--- src/rtl/truth_table_sweeper_pkg.sv ---
// Shared types and limits for the truth-table sweeper family.
package truth_table_pkg;

  localparam int MAX_INPUTS = 16;
  localparam int MAX_DWELL  = 255;

  typedef enum logic [1:0] {
    IDLE,
    DRIVE,
    DONE
  } state_t;

  // Number of DRIVE cycles in one full sweep.
  function automatic int unsigned sweep_cycles(input int unsigned n, input int unsigned dwell);
    return (32'd1 << n) * dwell;
  endfunction

endpackage

--- src/rtl/truth_table_sweeper_dwell_counter.sv ---
// Per-vector dwell timer: counts 0..DWELL-1 while enabled and flags the final cycle.
module dwell_counter #(
  parameter int DWELL = 2
) (
  input  logic clk,
  input  logic reset,
  input  logic clr,
  input  logic en,
  output logic last
);

  localparam int W = (DWELL > 1) ? $clog2(DWELL) : 1;
  localparam logic [W-1:0] TERM = W'(DWELL - 1);

  logic [W-1:0] count;

  always_ff @(posedge clk) begin
    if (reset || clr) begin
      count <= '0;
    end else if (en) begin
      count <= last ? '0 : count + 1'b1;
    end
  end

  // With DWELL=1 the count never leaves zero, so every cycle is a compare cycle.
  assign last = (count == TERM);

endmodule

--- src/rtl/truth_table_sweeper.sv ---
// Exhaustive stimulus engine: walks every input combination, compares reference
// and candidate outputs at the end of each dwell, and summarises the result.
module truth_table_sweeper #(
  parameter int N_INPUTS = 3,
  parameter int DWELL    = 2
) (
  input  logic                clk,
  input  logic                reset,
  input  logic                start,
  input  logic                y_ref,
  input  logic                y_dut,
  output logic [N_INPUTS-1:0] vector,
  output logic                busy,
  output logic                done,
  output logic                pass,
  output logic [N_INPUTS:0]   mismatch_count,
  output logic                first_fail_valid,
  output logic [N_INPUTS-1:0] first_fail_vec
);
  import truth_table_pkg::*;

  state_t            state;
  logic              last;
  logic              mismatch;
  logic              all_ones;
  logic [N_INPUTS:0] count_nxt;

  dwell_counter #(.DWELL(DWELL)) u_dwell (
    .clk   (clk),
    .reset (reset),
    .clr   (state != DRIVE),
    .en    (state == DRIVE),
    .last  (last)
  );

  // Only consumed on compare cycles, so y_* are don't-care elsewhere.
  assign mismatch  = y_ref ^ y_dut;
  assign count_nxt = mismatch_count + (N_INPUTS+1)'(mismatch);
  assign all_ones  = &vector;

  always_ff @(posedge clk) begin
    if (reset) begin
      state            <= IDLE;
      vector           <= '0;
      busy             <= 1'b0;
      done             <= 1'b0;
      pass             <= 1'b0;
      mismatch_count   <= '0;
      first_fail_valid <= 1'b0;
      first_fail_vec   <= '0;
    end else begin
      case (state)
        IDLE, DONE: begin
          if (start) begin
            state            <= DRIVE;
            vector           <= '0;
            busy             <= 1'b1;
            done             <= 1'b0;
            pass             <= 1'b0;
            mismatch_count   <= '0;
            first_fail_valid <= 1'b0;
            first_fail_vec   <= '0;
          end
        end
        DRIVE: begin
          if (last) begin
            mismatch_count <= count_nxt;
            if (mismatch && !first_fail_valid) begin
              first_fail_valid <= 1'b1;
              first_fail_vec   <= vector;
            end
            if (all_ones) begin
              state <= DONE;
              busy  <= 1'b0;
              done  <= 1'b1;
              pass  <= (count_nxt == '0);
            end else begin
              vector <= vector + 1'b1;
            end
          end
        end
        default: state <= IDLE;
      endcase
    end
  end

endmodule

--- config.mk ---
export PLATFORM = ihp-sg13g2
export DESIGN_NAME = truth_table_sweeper
export DESIGN_NICKNAME = d
export VERILOG_FILES = /design/src/rtl/truth_table_sweeper_pkg.sv /design/src/rtl/truth_table_sweeper_dwell_counter.sv /design/src/rtl/truth_table_sweeper.sv
export SDC_FILE = /design/constraint.sdc
export NUM_CORES = 1
export LEC_CHECK = 0
export ABC_AREA = 1
export BUFFER_PORTS_ARGS = -buffer_cell sg13g2_buf_2
export CORE_AREA = 20 20 83 86
export CTS_BUF_LIST = sg13g2_buf_2 sg13g2_buf_4 sg13g2_buf_8
export CTS_CLUSTER_DIAMETER = 60
export DETAILED_ROUTE_END_ITERATION = 8
export DIE_AREA = 0 0 103 106
export PLACE_DENSITY = 0.73
export SETUP_SLACK_MARGIN = 0.3
export SLEW_MARGIN = 10
export SYNTH_ARGS = -nofsm -noshare
export SYNTH_HDL_FRONTEND = slang
export SYNTH_SLANG_ARGS = --single-unit
--- constraint.sdc ---
create_clock -name clk -period 1.85 [get_ports clk]
set_clock_uncertainty 0.15 [all_clocks]
set_input_delay 0.0925 -clock clk [delete_from_list [all_inputs] [get_ports clk]]
set_output_delay 0.0925 -clock clk [all_outputs]
set_load 0.01 [all_outputs]
==> summary.txt, run 1 <==
Logic synthesis
  • Post-Syn Area: 1600 µm²
  • Seq/Total Area, Yosys: 52.1%
  • Synth top area cells: dfrbpq_1 (52%), nand2_1 (12%), a21oi_1 (10%)
  • Yosys reg bits: 17
  • Yosys warns: 1
  • Cell taking the most area after synthesis: dfrbpq_1
  • Share of the synthesized area in the top cell type: between 50% and 60%
  • Synthesized instance count: 112
  • Synth cell types: 17
  • Avg Cell Area, Syn: ~14 µm²

Floorplanning
  • Die Y: 106 µm
  • Starting Density: ~42%
  • Row Count: 16
  • Die area: 10900 µm²
  • Io pins: 19
  • Area of the core: ~3800 µm²
  • # Taps: 0
  • Chip Width: between 100 and 150 µm

STA
  • Final setup viols: 0
  • RSZ-0062 raised after global routing: no
  • Crit path time final: approximately 1300 ps
  • Max-fanout violation count: 0
  • Final period utilization: 71.8%
  • Slew headroom: 89.9%
  • Slew Viols, Final: 0
  • Worst-margin pin slew: approximately 250 ps
  • Max Freq: roughly 750 MHz
  • Hold Fails Final Rpt: 0
  • Total Neg Setup Slack: 0 ps

Finish
  • Area Overhead vs Synth: 23.8%
  • Layout cell share with drive strength beyond 1: between 10% and 20%
  • Most frequent cells in the layout: nand2_1 (26), buf_2 (23), a21oi_1 (18)
  • Fin cells: between 150 and 200
  • Commonest non-fill, non-tap cell in the layout: nand2_1
  • Ant diodes: 0
  • Final Cell Area: approximately 2000 µm²
  • Layout Nets: 161

Power and ir drop
  • Int Power: a little under 0.6 mW
  • Leakage Power: between 100 and 150 nW
  • Power share of the combinational group: approximately 9.0%
  • Switching share of power: about a fifth
  • Part of the power in registers: roughly 70%
  • Power, Total: roughly 0.73 mW
  • NetSw: between 0.1 and 0.15 mW
  • Max IR drop VDD: 1570 µV
  • Clock power frac: 20.3%
  • Cell Pwr Density: between 300 and 400 nW/µm²

Clock network
  • Worst-path clk slew: about 60 ps
  • Post-cts sizing count: 0
  • CTS tree: done
  • Worst-Skew Late Latency: about 190 ps
  • # clock sinks: 17
  • CTS Buf Count: 5
  • Cell at the root of the clock tree: buf_2
  • Max Root-Sink Buffers: 2
  • H-Tree Depth: 2

Critical path
  • Worst r2r path cells: 8
  • Critical path startpoint: start
  • Max incr delay on CP: 340 ps
  • CP top delay family: simple AND/OR/NAND/NOR gates
  • Req. time, crit path: 1770 ps
  • Critical-path cell list: dlygate4sd3_1 > buf_2 > inv_1 > nor2_1 > nor2_2 > nor2_2 > nand3_1 > nor2b_1 > nand3_1 > a21oi_1
  • WP data arrival: about 1300 ps
  • Slowest-stage cell, CP: dlygate4sd3_1
  • CP Launch Type: input port
  • Critical R2R Launch: state[0]
  • R2R setup slack: slightly below 600 ps
  • Crit end category: flip-flop
  • CP max FO: 7
  • WP buf/inv: 3
  • CP Class: input port to flip-flop
  • Critical R2R Capture: pass

Route
  • Routed WL: 2770 µm
  • Post-DR vias/cell: between 4 and 5
  • Number of detailed-route iterations in the first pass: 4
  • Wire length per cell: about 18 µm
  • Routed Antenna Nets: 0
  • Vias: 779
  • Initial DRC count: 58
  • # DRC: 0

Placement
  • Port buffer count: 18
  • Total placed cells including tap cells: ~150
  • GPL Wtd Cong: 0.493
  • Hpwl dp: ~2200 µm
  • Placed cell area: roughly 1900 µm²

Status
  • Outcome: complete, no violations

Global routing
  • Vias in the first global route: 817
  • Initial antenna violation count: 0
  • Total grt overflow: 0
  • Tot GR Track Use: 3.92%
  • First-pass GRT wire length: around 4600 µm
  • Largest net degree at the start of global routing: 8

Hold path
  • Hold-critical path depth: 5
  • Hold Crit Class: input port to flip-flop
  • Hold wc startpoint: y_dut
  • Hold Path End: mismatch_count[0]

Job
  • Maxcap violations: 0
-- logic make-up (layout without fill, tap and decap cells) --
logic type      Yosys count  after routing  share of synthesized area (%)
simple gates             56             56                           28.4
compound gates           20             20                           11.4
flops                    17             17                           52.1
buf+inv                  16             45                           5.90
xor+xnor                  2              2                           1.82
other cells               1             17                          0.454
-- tightest hold or removal path, cell delays in order --
cell and delay (ps):
buf_2 70, xnor2_1 110, nand2_1 70, nand3_1 40, a21oi_1 50
-- metrics by stage --
stage | hold slack [ps] | setup slack [ps] | utilization, %
6_report | 125 | 522 | 52.5
4_1_cts | 115 | 523 | 52.5
3_3_place_gp | 102 | 670 | 50.0
3_5_place_dp | 107 | 613 | 50.0
5_1_grt | 141 | 440 | 52.5
2_1_floorplan | -4.78 | 756 | -
-- cells in the mapped netlist --
library cell	n
nand2_1	26
a21oi_1	18
dfrbpq_1	17
inv_1	14
nand3_1	8
nor2_1	8
nand2b_1	3
nor2_2	3
nor2b_1	3
nor3_1	3
o21ai_1	2
xnor2_1	2
and2_1	1
buf_1	1
inv_4	1
nand2_2	1
tiehi	1
-- power groups by stage --
stage	sequential, mW	combinational, mW	clock [mW]
3_3_place_gp	0.523	0.0614	0
6_report	0.515	0.0660	0.148
4_1_cts	0.515	0.0657	0.153
5_1_grt	0.515	0.0758	0.172
2_1_floorplan	0.524	0.0409	0
3_5_place_dp	0.524	0.0627	0
-- sequential cells by signal, summed over array words and instances, names as in the netlist --
signal / cells
busy: 1
pass: 1
state: 2
done: 1
u_dwell.last: 1
mismatch_count: 4
vector: 3
first_fail_vec: 3
first_fail_valid: 1
-- worst max path at each step --
stage	slack, ps	cells after the start	end
final	520	10	pass
after global routing	440	10	pass
after CTS	520	10	pass
after detailed placement	610	8	pass
after global placement	670	9	pass
after floorplan	760	9	pass
-- timing repair --
action	4_1_cts	5_1_grt
setup buffers	0	0
hold endpoints to repair	6	0
hold buffers	2	0
-- cell type report --
| class | instances | area, µm² |
|---|---|---|
| Sequential cell | 17 | 833 |
| Multi-Input combinational cell | 78 | 664 |
| Tie cell | 17 | 123 |
| Inverter | 15 | 87.1 |
| Fill cell | 237 | 1790 |
| Clock inverter | 3 | 16.3 |
| Timing Repair Buffer | 22 | 210 |
| Clock buffer | 5 | 45.4 |
-- routing by layer --
metal   wire, µm  vias up  GRT usage, %
Metal4        23        0             0
Metal1         -      437             -
Metal2      1570      334          10.4
Metal3      1180        8          5.96
Metal5         0        -             0
Power figures use the tool's default switching activity.
==> run 2, diff against run 1 <==
clock period = 1.28 ns   (was 1.85 ns; I/O delays follow)
==> run 2 against run 1 <==
Die area unchanged. First-iteration DRC count down 33%. Combinational power up 120%. Worst setup slack worse by 360 ps. Final cell count up 13%. Via count up 11%. Design area up 14%. Highest routed layer unchanged.
==> summary.txt, run 2 (synthesized netlist as in run 1, its figures left out) <==
Clock network
  • CTS tree: done
  • # clock sinks: 17 (unchanged)
  • CTS Buf Count: 5 (unchanged)
  • Max Root-Sink Buffers: 2 (unchanged)
  • Worst-Skew Late Latency: 190 ps (about the same)
  • Worst-path clk slew: 60 ps (about the same)
  • H-Tree Depth: 2 (unchanged)
  • Cell at the root of the clock tree: buf_2

Global routing
  • First-pass GRT wire length: 5110 µm (+12%)
  • Largest net degree at the start of global routing: 8 (unchanged)
  • Initial antenna violation count: 0 (unchanged)
  • Tot GR Track Use: 4.38% (+0.46 points)
  • Vias in the first global route: 865 (+5.9%)
  • Total grt overflow: 0 (unchanged)

Finish
  • Final Cell Area: 2260 µm² (+14%)
  • Largest regs: mismatch_count x4, first_fail_vec x3, vector x3
  • Util after Layout: 59.9% (+7.5 points)
  • Fin cells: 177 (+13%)
  • Area Overhead vs Synth: 41.4%
  • Layout cell share with drive strength beyond 1: 31.1% (+13 points)
  • Max reg flops: 4 (unchanged)
  • Filler Cell Count: 219 (-7.6%)
  • Most frequent cells in the layout: buf_2 (24), nand2_1 (23), tiehi (17), buf_1 (17), a21oi_1 (14)
  • Ant diodes: 0 (unchanged)
  • Most flops, register: mismatch_count
  • Commonest non-fill, non-tap cell in the layout: buf_2
  • Layout Nets: 181 (+12%)

Route
  • Initial DRC count: 39 (-33%)
  • Wire length per cell: 18.8 µm (+6.8%)
  • Routed WL: 3340 µm (+20%)
  • Vias: 863 (+11%)
  • Wl on Metal2: 2030 µm (+30%)
  • Routed wl Metal3: 1250 µm (+5.9%)
  • Number of detailed-route iterations in the first pass: 4 (unchanged)
  • Routed Antenna Nets: 0 (unchanged)
  • # DRC: 0 (unchanged)
  • Top sig layer: Metal4
  • Post-DR vias/cell: 4.88 (-1.7%)
  • Metal4 WL: 56 µm (+140%)

STA
  • Crit path time final: roughly 1100 ps
  • Worst-margin pin slew: 183 ps (-69.5 ps)
  • Hold Fails Final Rpt: 0 (unchanged)
  • Hold WS: 28.4 ps (-96.7 ps)
  • RSZ-0062 raised after global routing: yes
  • Final worst setup slack: 159 ps (-363 ps)
  • Final period utilization: 87.6%
  • Max Freq: about 890 MHz
  • Final setup viols: 0 (unchanged)
  • Max-fanout violation count: 0 (unchanged)
  • Slew headroom: 92.7% (+2.8 points)
  • Slew Viols, Final: 0 (unchanged)
  • Total Neg Setup Slack: 0 ps (unchanged)

Floorplanning
  • Area of the core: 3770 µm² (unchanged)
  • Io pins: 19 (unchanged)
  • Starting Density: 42.4% (unchanged)
  • Die Y: 106 µm (unchanged)
  • Row Count: 16 (unchanged)
  • Die area: 10900 µm² (unchanged)
  • # Taps: 0 (unchanged)
  • Chip Width: 103 µm (unchanged)

Hold path
  • Hold Path End: first_fail_vec[0]
  • Hold wc startpoint: reset
  • Hold-critical path depth: 3 (-2)
  • Hold Crit Class: input port to flip-flop

Power and ir drop
  • Leakage Power: 103 nW (-11%)
  • Power, Total: 1.10 mW (+51%)
  • Cell Pwr Density: 487 nW/µm² (+32%)
  • Max IR drop VDD: 4290 µV (+170%)

Critical path
  • Worst r2r path cells: 10 (+2)
  • Critical R2R Launch: state[1]
  • CP max FO: 5 (-2)
  • Req. time, crit path: 1200 ps (-570 ps)
  • WP data arrival: 1040 ps (-210 ps)
  • Critical R2R Capture: pass
  • Critical-path cell list: inv_4 > nand2_2 > buf_4 > buf_8 > nor2_2 > nor2_2 > nand3_1 > nor2b_1 > nand3_1 > a21oi_1
  • Max incr delay on CP: 210 ps (-130 ps)
  • Crit end category: flip-flop
  • CP Launch Type: flip-flop
  • R2R setup slack: 160 ps (-420 ps)
  • Slowest-stage cell, CP: dfrbpq_2
  • CP Class: flip-flop to flip-flop

Job
  • Maxcap violations: 0 (unchanged)

Placement
  • Port buffer count: 18 (unchanged)
  • GPL Wtd Cong: 0.479 (-2.8%)
  • Placed cell area: 1900 µm² (+0.96%)
  • Hpwl dp: 2330 µm (+8.4%)
  • Total placed cells including tap cells: 148 (+0.68%)
  • Place WS: 118 ps (-495 ps)

Status
  • Outcome: complete, no violations
-- run 2: layout make-up --
type	instances	area, µm²	area share (%)
Clock buffer	5	45.4	2.01
Clock inverter	3	16.3	0.722
Inverter	15	98.0	4.33
Multi-Input combinational cell	78	729	32.3
Sequential cell	17	842	37.2
Tie cell	17	123	5.46
Timing Repair Buffer	42	406	18.0
-- run 2: where the power goes --
group          total (mW)  switching (mW)  internal [mW]
sequential          0.749         0.00995          0.739
combinational       0.146          0.0801         0.0663
clock               0.205           0.120         0.0846
-- run 2: worst max-delay path by stage --
stage / startpoint / to / slack, ps / cells past startpoint
2_1_floorplan: state[1] / pass / 190 / 9
3_3_place_gp: state[1] / pass / 160 / 9
3_5_place_dp: state[1] / pass / 120 / 9
4_1_cts: mismatch_count[0] / pass / 200 / 7
5_1_grt: state[1] / done / 110 / 10
6_report: state[1] / pass / 160 / 10
-- run 2: per-layer routing --
metal   GRT usage (%)  up-vias
Metal1              -      479
Metal2           12.3      366
Metal3           6.19       18
Metal4              0        0
Metal5              0        -
-- run 2: timing repair --
item                                    in CTS  in global routing
pin swaps                                    7                  8
hold buffers                                 2                  1
gates resized for setup                      9                 17
setup buffers                               11                  7
endpoints found under the setup margin      14                 16
hold endpoints to repair                     4                  5
-- run 2: worst max-delay path, delay by kind of cell, from the launching register on --
kind,cells,cell delay [ps]
AO/OA/AOI/OAI,1,70
AND/OR/NAND/NOR,6,380
buffers and inverters,3,190
flip-flops,1,210
==> run 3, diff against run 2 <==
--- a/config.mk
+++ b/config.mk
@@ -9,3 +9,3 @@
 export BUFFER_PORTS_ARGS = -buffer_cell sg13g2_buf_2
-export CORE_AREA = 20 20 83 86
+export CORE_AREA = 18 18 81 84
 export CTS_BUF_LIST = sg13g2_buf_2 sg13g2_buf_4 sg13g2_buf_8
@@ -13,3 +13,3 @@
 export DETAILED_ROUTE_END_ITERATION = 8
-export DIE_AREA = 0 0 103 106
+export DIE_AREA = 0 0 99 102
 export PLACE_DENSITY = 0.73
==> constraint.sdc (replaced) <==
create_clock -name clk -period 1.28 [get_ports clk]
set_clock_uncertainty 0.15 [all_clocks]
set_input_delay 0.128 -clock clk [delete_from_list [all_inputs] [get_ports clk]]
set_output_delay 0.128 -clock clk [all_outputs]
set_load 0.01 [all_outputs]
==> run 3 against run 2 <==
Worst setup slack worse by 23 ps. Die area is 7.5% lower. Sequential share of layout area rose by 0.35 points. Largest cell class unchanged. Highest routed layer unchanged.
==> summary.txt, run 3 (synthesized netlist as in run 1, its figures left out) <==
Status
  • Outcome: complete, no violations

Floorplanning
  • Row Count: 17 (+1)
  • Die Y: 102 µm (-3.8%)
  • Io pins: 19 (unchanged)
  • Area of the core: 4010 µm² (+6.2%)
  • Chip Width: 99 µm (-3.9%)
  • # Taps: 0 (unchanged)
  • Die area: 10100 µm² (-7.5%)
  • Starting Density: 39.9% (-2.5 points)

Clock network
  • Worst-path clk slew: 50 ps (about the same)
  • Cell at the root of the clock tree: buf_2
  • # clock sinks: 17 (unchanged)
  • H-Tree Depth: 2 (unchanged)
  • CTS Buf Count: 5 (unchanged)
  • Worst-Skew Late Latency: 190 ps (about the same)
  • Max Root-Sink Buffers: 2 (unchanged)
  • CTS tree: done

Global routing
  • First-pass GRT wire length: 5130 µm (+0.27%)
  • Vias in the first global route: 856 (-1.0%)
  • Largest net degree at the start of global routing: 7 (-1)
  • Total grt overflow: 0 (unchanged)
  • Tot GR Track Use: 4.70% (+0.32 points)
  • Initial antenna violation count: 0 (unchanged)

Power and ir drop
  • Cell Pwr Density: 487 nW/µm² (+0.13%)
  • Max IR drop VDD: 4590 µV (+7.0%)
  • Power, Total: 1.09 mW (-0.59%)
  • Leakage Power: 117 nW (+13%)

Finish
  • Ant diodes: 0 (unchanged)
  • Seq. cell area: 844 µm² (+0.22%)
  • Filler Cell Count: 246 (+12%)
  • Largest regs: mismatch_count x4, first_fail_vec x3, vector x3
  • Area of the multi-input gates: 733 µm² (+0.50%)
  • Most flops, register: mismatch_count
  • Area Overhead vs Synth: 40.4%
  • Commonest non-fill, non-tap cell in the layout: buf_2
  • Layout Nets: 182 (+0.55%)
  • Max reg flops: 4 (unchanged)
  • Layout cell share with drive strength beyond 1: 32.0% (+0.95 points)
  • Fin cells: 178 (+0.56%)
  • Most frequent cells in the layout: buf_2 (28), nand2_1 (20), tiehi (17), buf_1 (17), inv_1 (15)

Route
  • Initial DRC count: 63 (+62%)
  • Post-DR vias/cell: 5.10 (+4.5%)
  • Metal4 WL: 284 µm (+410%)
  • Routed wl Metal3: 1220 µm (-2.2%)
  • Routed Antenna Nets: 0 (unchanged)
  • # DRC: 0 (unchanged)
  • Routed WL: 3480 µm (+4.3%)
  • Number of detailed-route iterations in the first pass: 5 (+1)
  • Wl on Metal2: 1970 µm (-2.8%)
  • Vias: 907 (+5.1%)
  • Wire length per cell: 19.5 µm (+3.7%)

Placement
  • GPL Wtd Cong: 0.470 (-2.0%)
  • Hpwl dp: 2280 µm (-2.2%)
  • Port buffer count: 18 (unchanged)
  • Total placed cells including tap cells: 148 (unchanged)

STA
  • Hold Fails Final Rpt: 0 (unchanged)
  • Slew headroom: 91.3% (-1.4 points)
  • Worst-margin pin slew: 218 ps (+35.1 ps)
  • Final period utilization: 89.4% (+1.8 points)
  • Final setup viols: 0 (unchanged)
  • Slew Viols, Final: 0 (unchanged)
  • Max Freq: 874 MHz (-2.0%)
  • Max-fanout violation count: 0 (unchanged)
  • RSZ-0062 raised after global routing: yes
  • Crit path time final: 1140 ps (+23.4 ps)
  • Total Neg Setup Slack: 0 ps (unchanged)

Critical path
  • WP data arrival: 1060 ps (+20 ps)
  • Crit end category: flip-flop
  • CP Launch Type: flip-flop
  • Critical path startpoint: vector[0]
  • Critical R2R Launch: vector[0]
  • CP max FO: 6 (+1)
  • CP Class: flip-flop to flip-flop
  • Req. time, crit path: 1200 ps (about the same)

Job
  • Maxcap violations: 0 (unchanged)

Hold path
  • Hold wc startpoint: start
  • Hold Crit Class: input port to flip-flop
[run 3: cell types whose count changed in the layout (fill, tap and decap cells not counted), moves of 2 or more]
cell,delta
buf_2,+4
nand2_1,-3
nand2_2,+3
inv_1,+2
inv_2,-2
[run 3: layout make-up]
cell class                 instances  area share (%)
sequential                        17            37.6
multi-input combinational         78            32.7
timing repair buffer              43            17.3
tie                               17            5.50
inverter                          15            4.20
clock buffer                       5            2.02
clock inverter                     3           0.728
[run 3: report_power, final]
part           internal (mW)  switching (mW)
logic                 0.0566          0.0813
clock network         0.0846           0.121
registers              0.739          0.0108
[run 3: path summary, 6_finish.rpt]
path,to,slack [ps],cells after the start
worst min-delay path,state[1],50,4
worst max-delay path,vector[1],140,5
worst min register to register,u_dwell.last,150,1
worst max register to register,vector[1],140,5
[run 3: stage by stage]
stage / area [µm²] / utilization (%) / worst slack, ps / hold WS (ps)
floorplan: 1730 / - / 193 / 30.7
global placement: 1900 / 47.5 / 152 / 114
detailed placement: 1900 / 47.5 / 109 / 125
CTS: 2090 / 52.2 / 195 / -2.72
global route: 2240 / 56.0 / 52.5 / 45.6
finish: 2240 / 56.0 / 135 / 54.3
[run 3: metal layers]
metal,vias to the layer above,GRT usage [%],part of all wire [%]
Metal1,484,-,-
Metal2,385,13.1,57
Metal3,38,6.32,35
Metal4,0,0.0940,8.2
Metal5,-,0,0
[run 3: worst max-delay path: stages (launching register included)]
cell      delay (ps)
dfrbpq_2         230
nand2_2           80
nor3_1           210
nor2_1           150
a21oi_1          100
nor2b_1          100
[run 3: timing repair]
action / CTS / global route
resized for setup: 6 / 21
setup buffers: 13 / 7
hold buffers: 1 / 1
endpoints found under the setup margin: 14 / 17
hold endpoints to repair: 3 / 2
pin swaps: 12 / 10
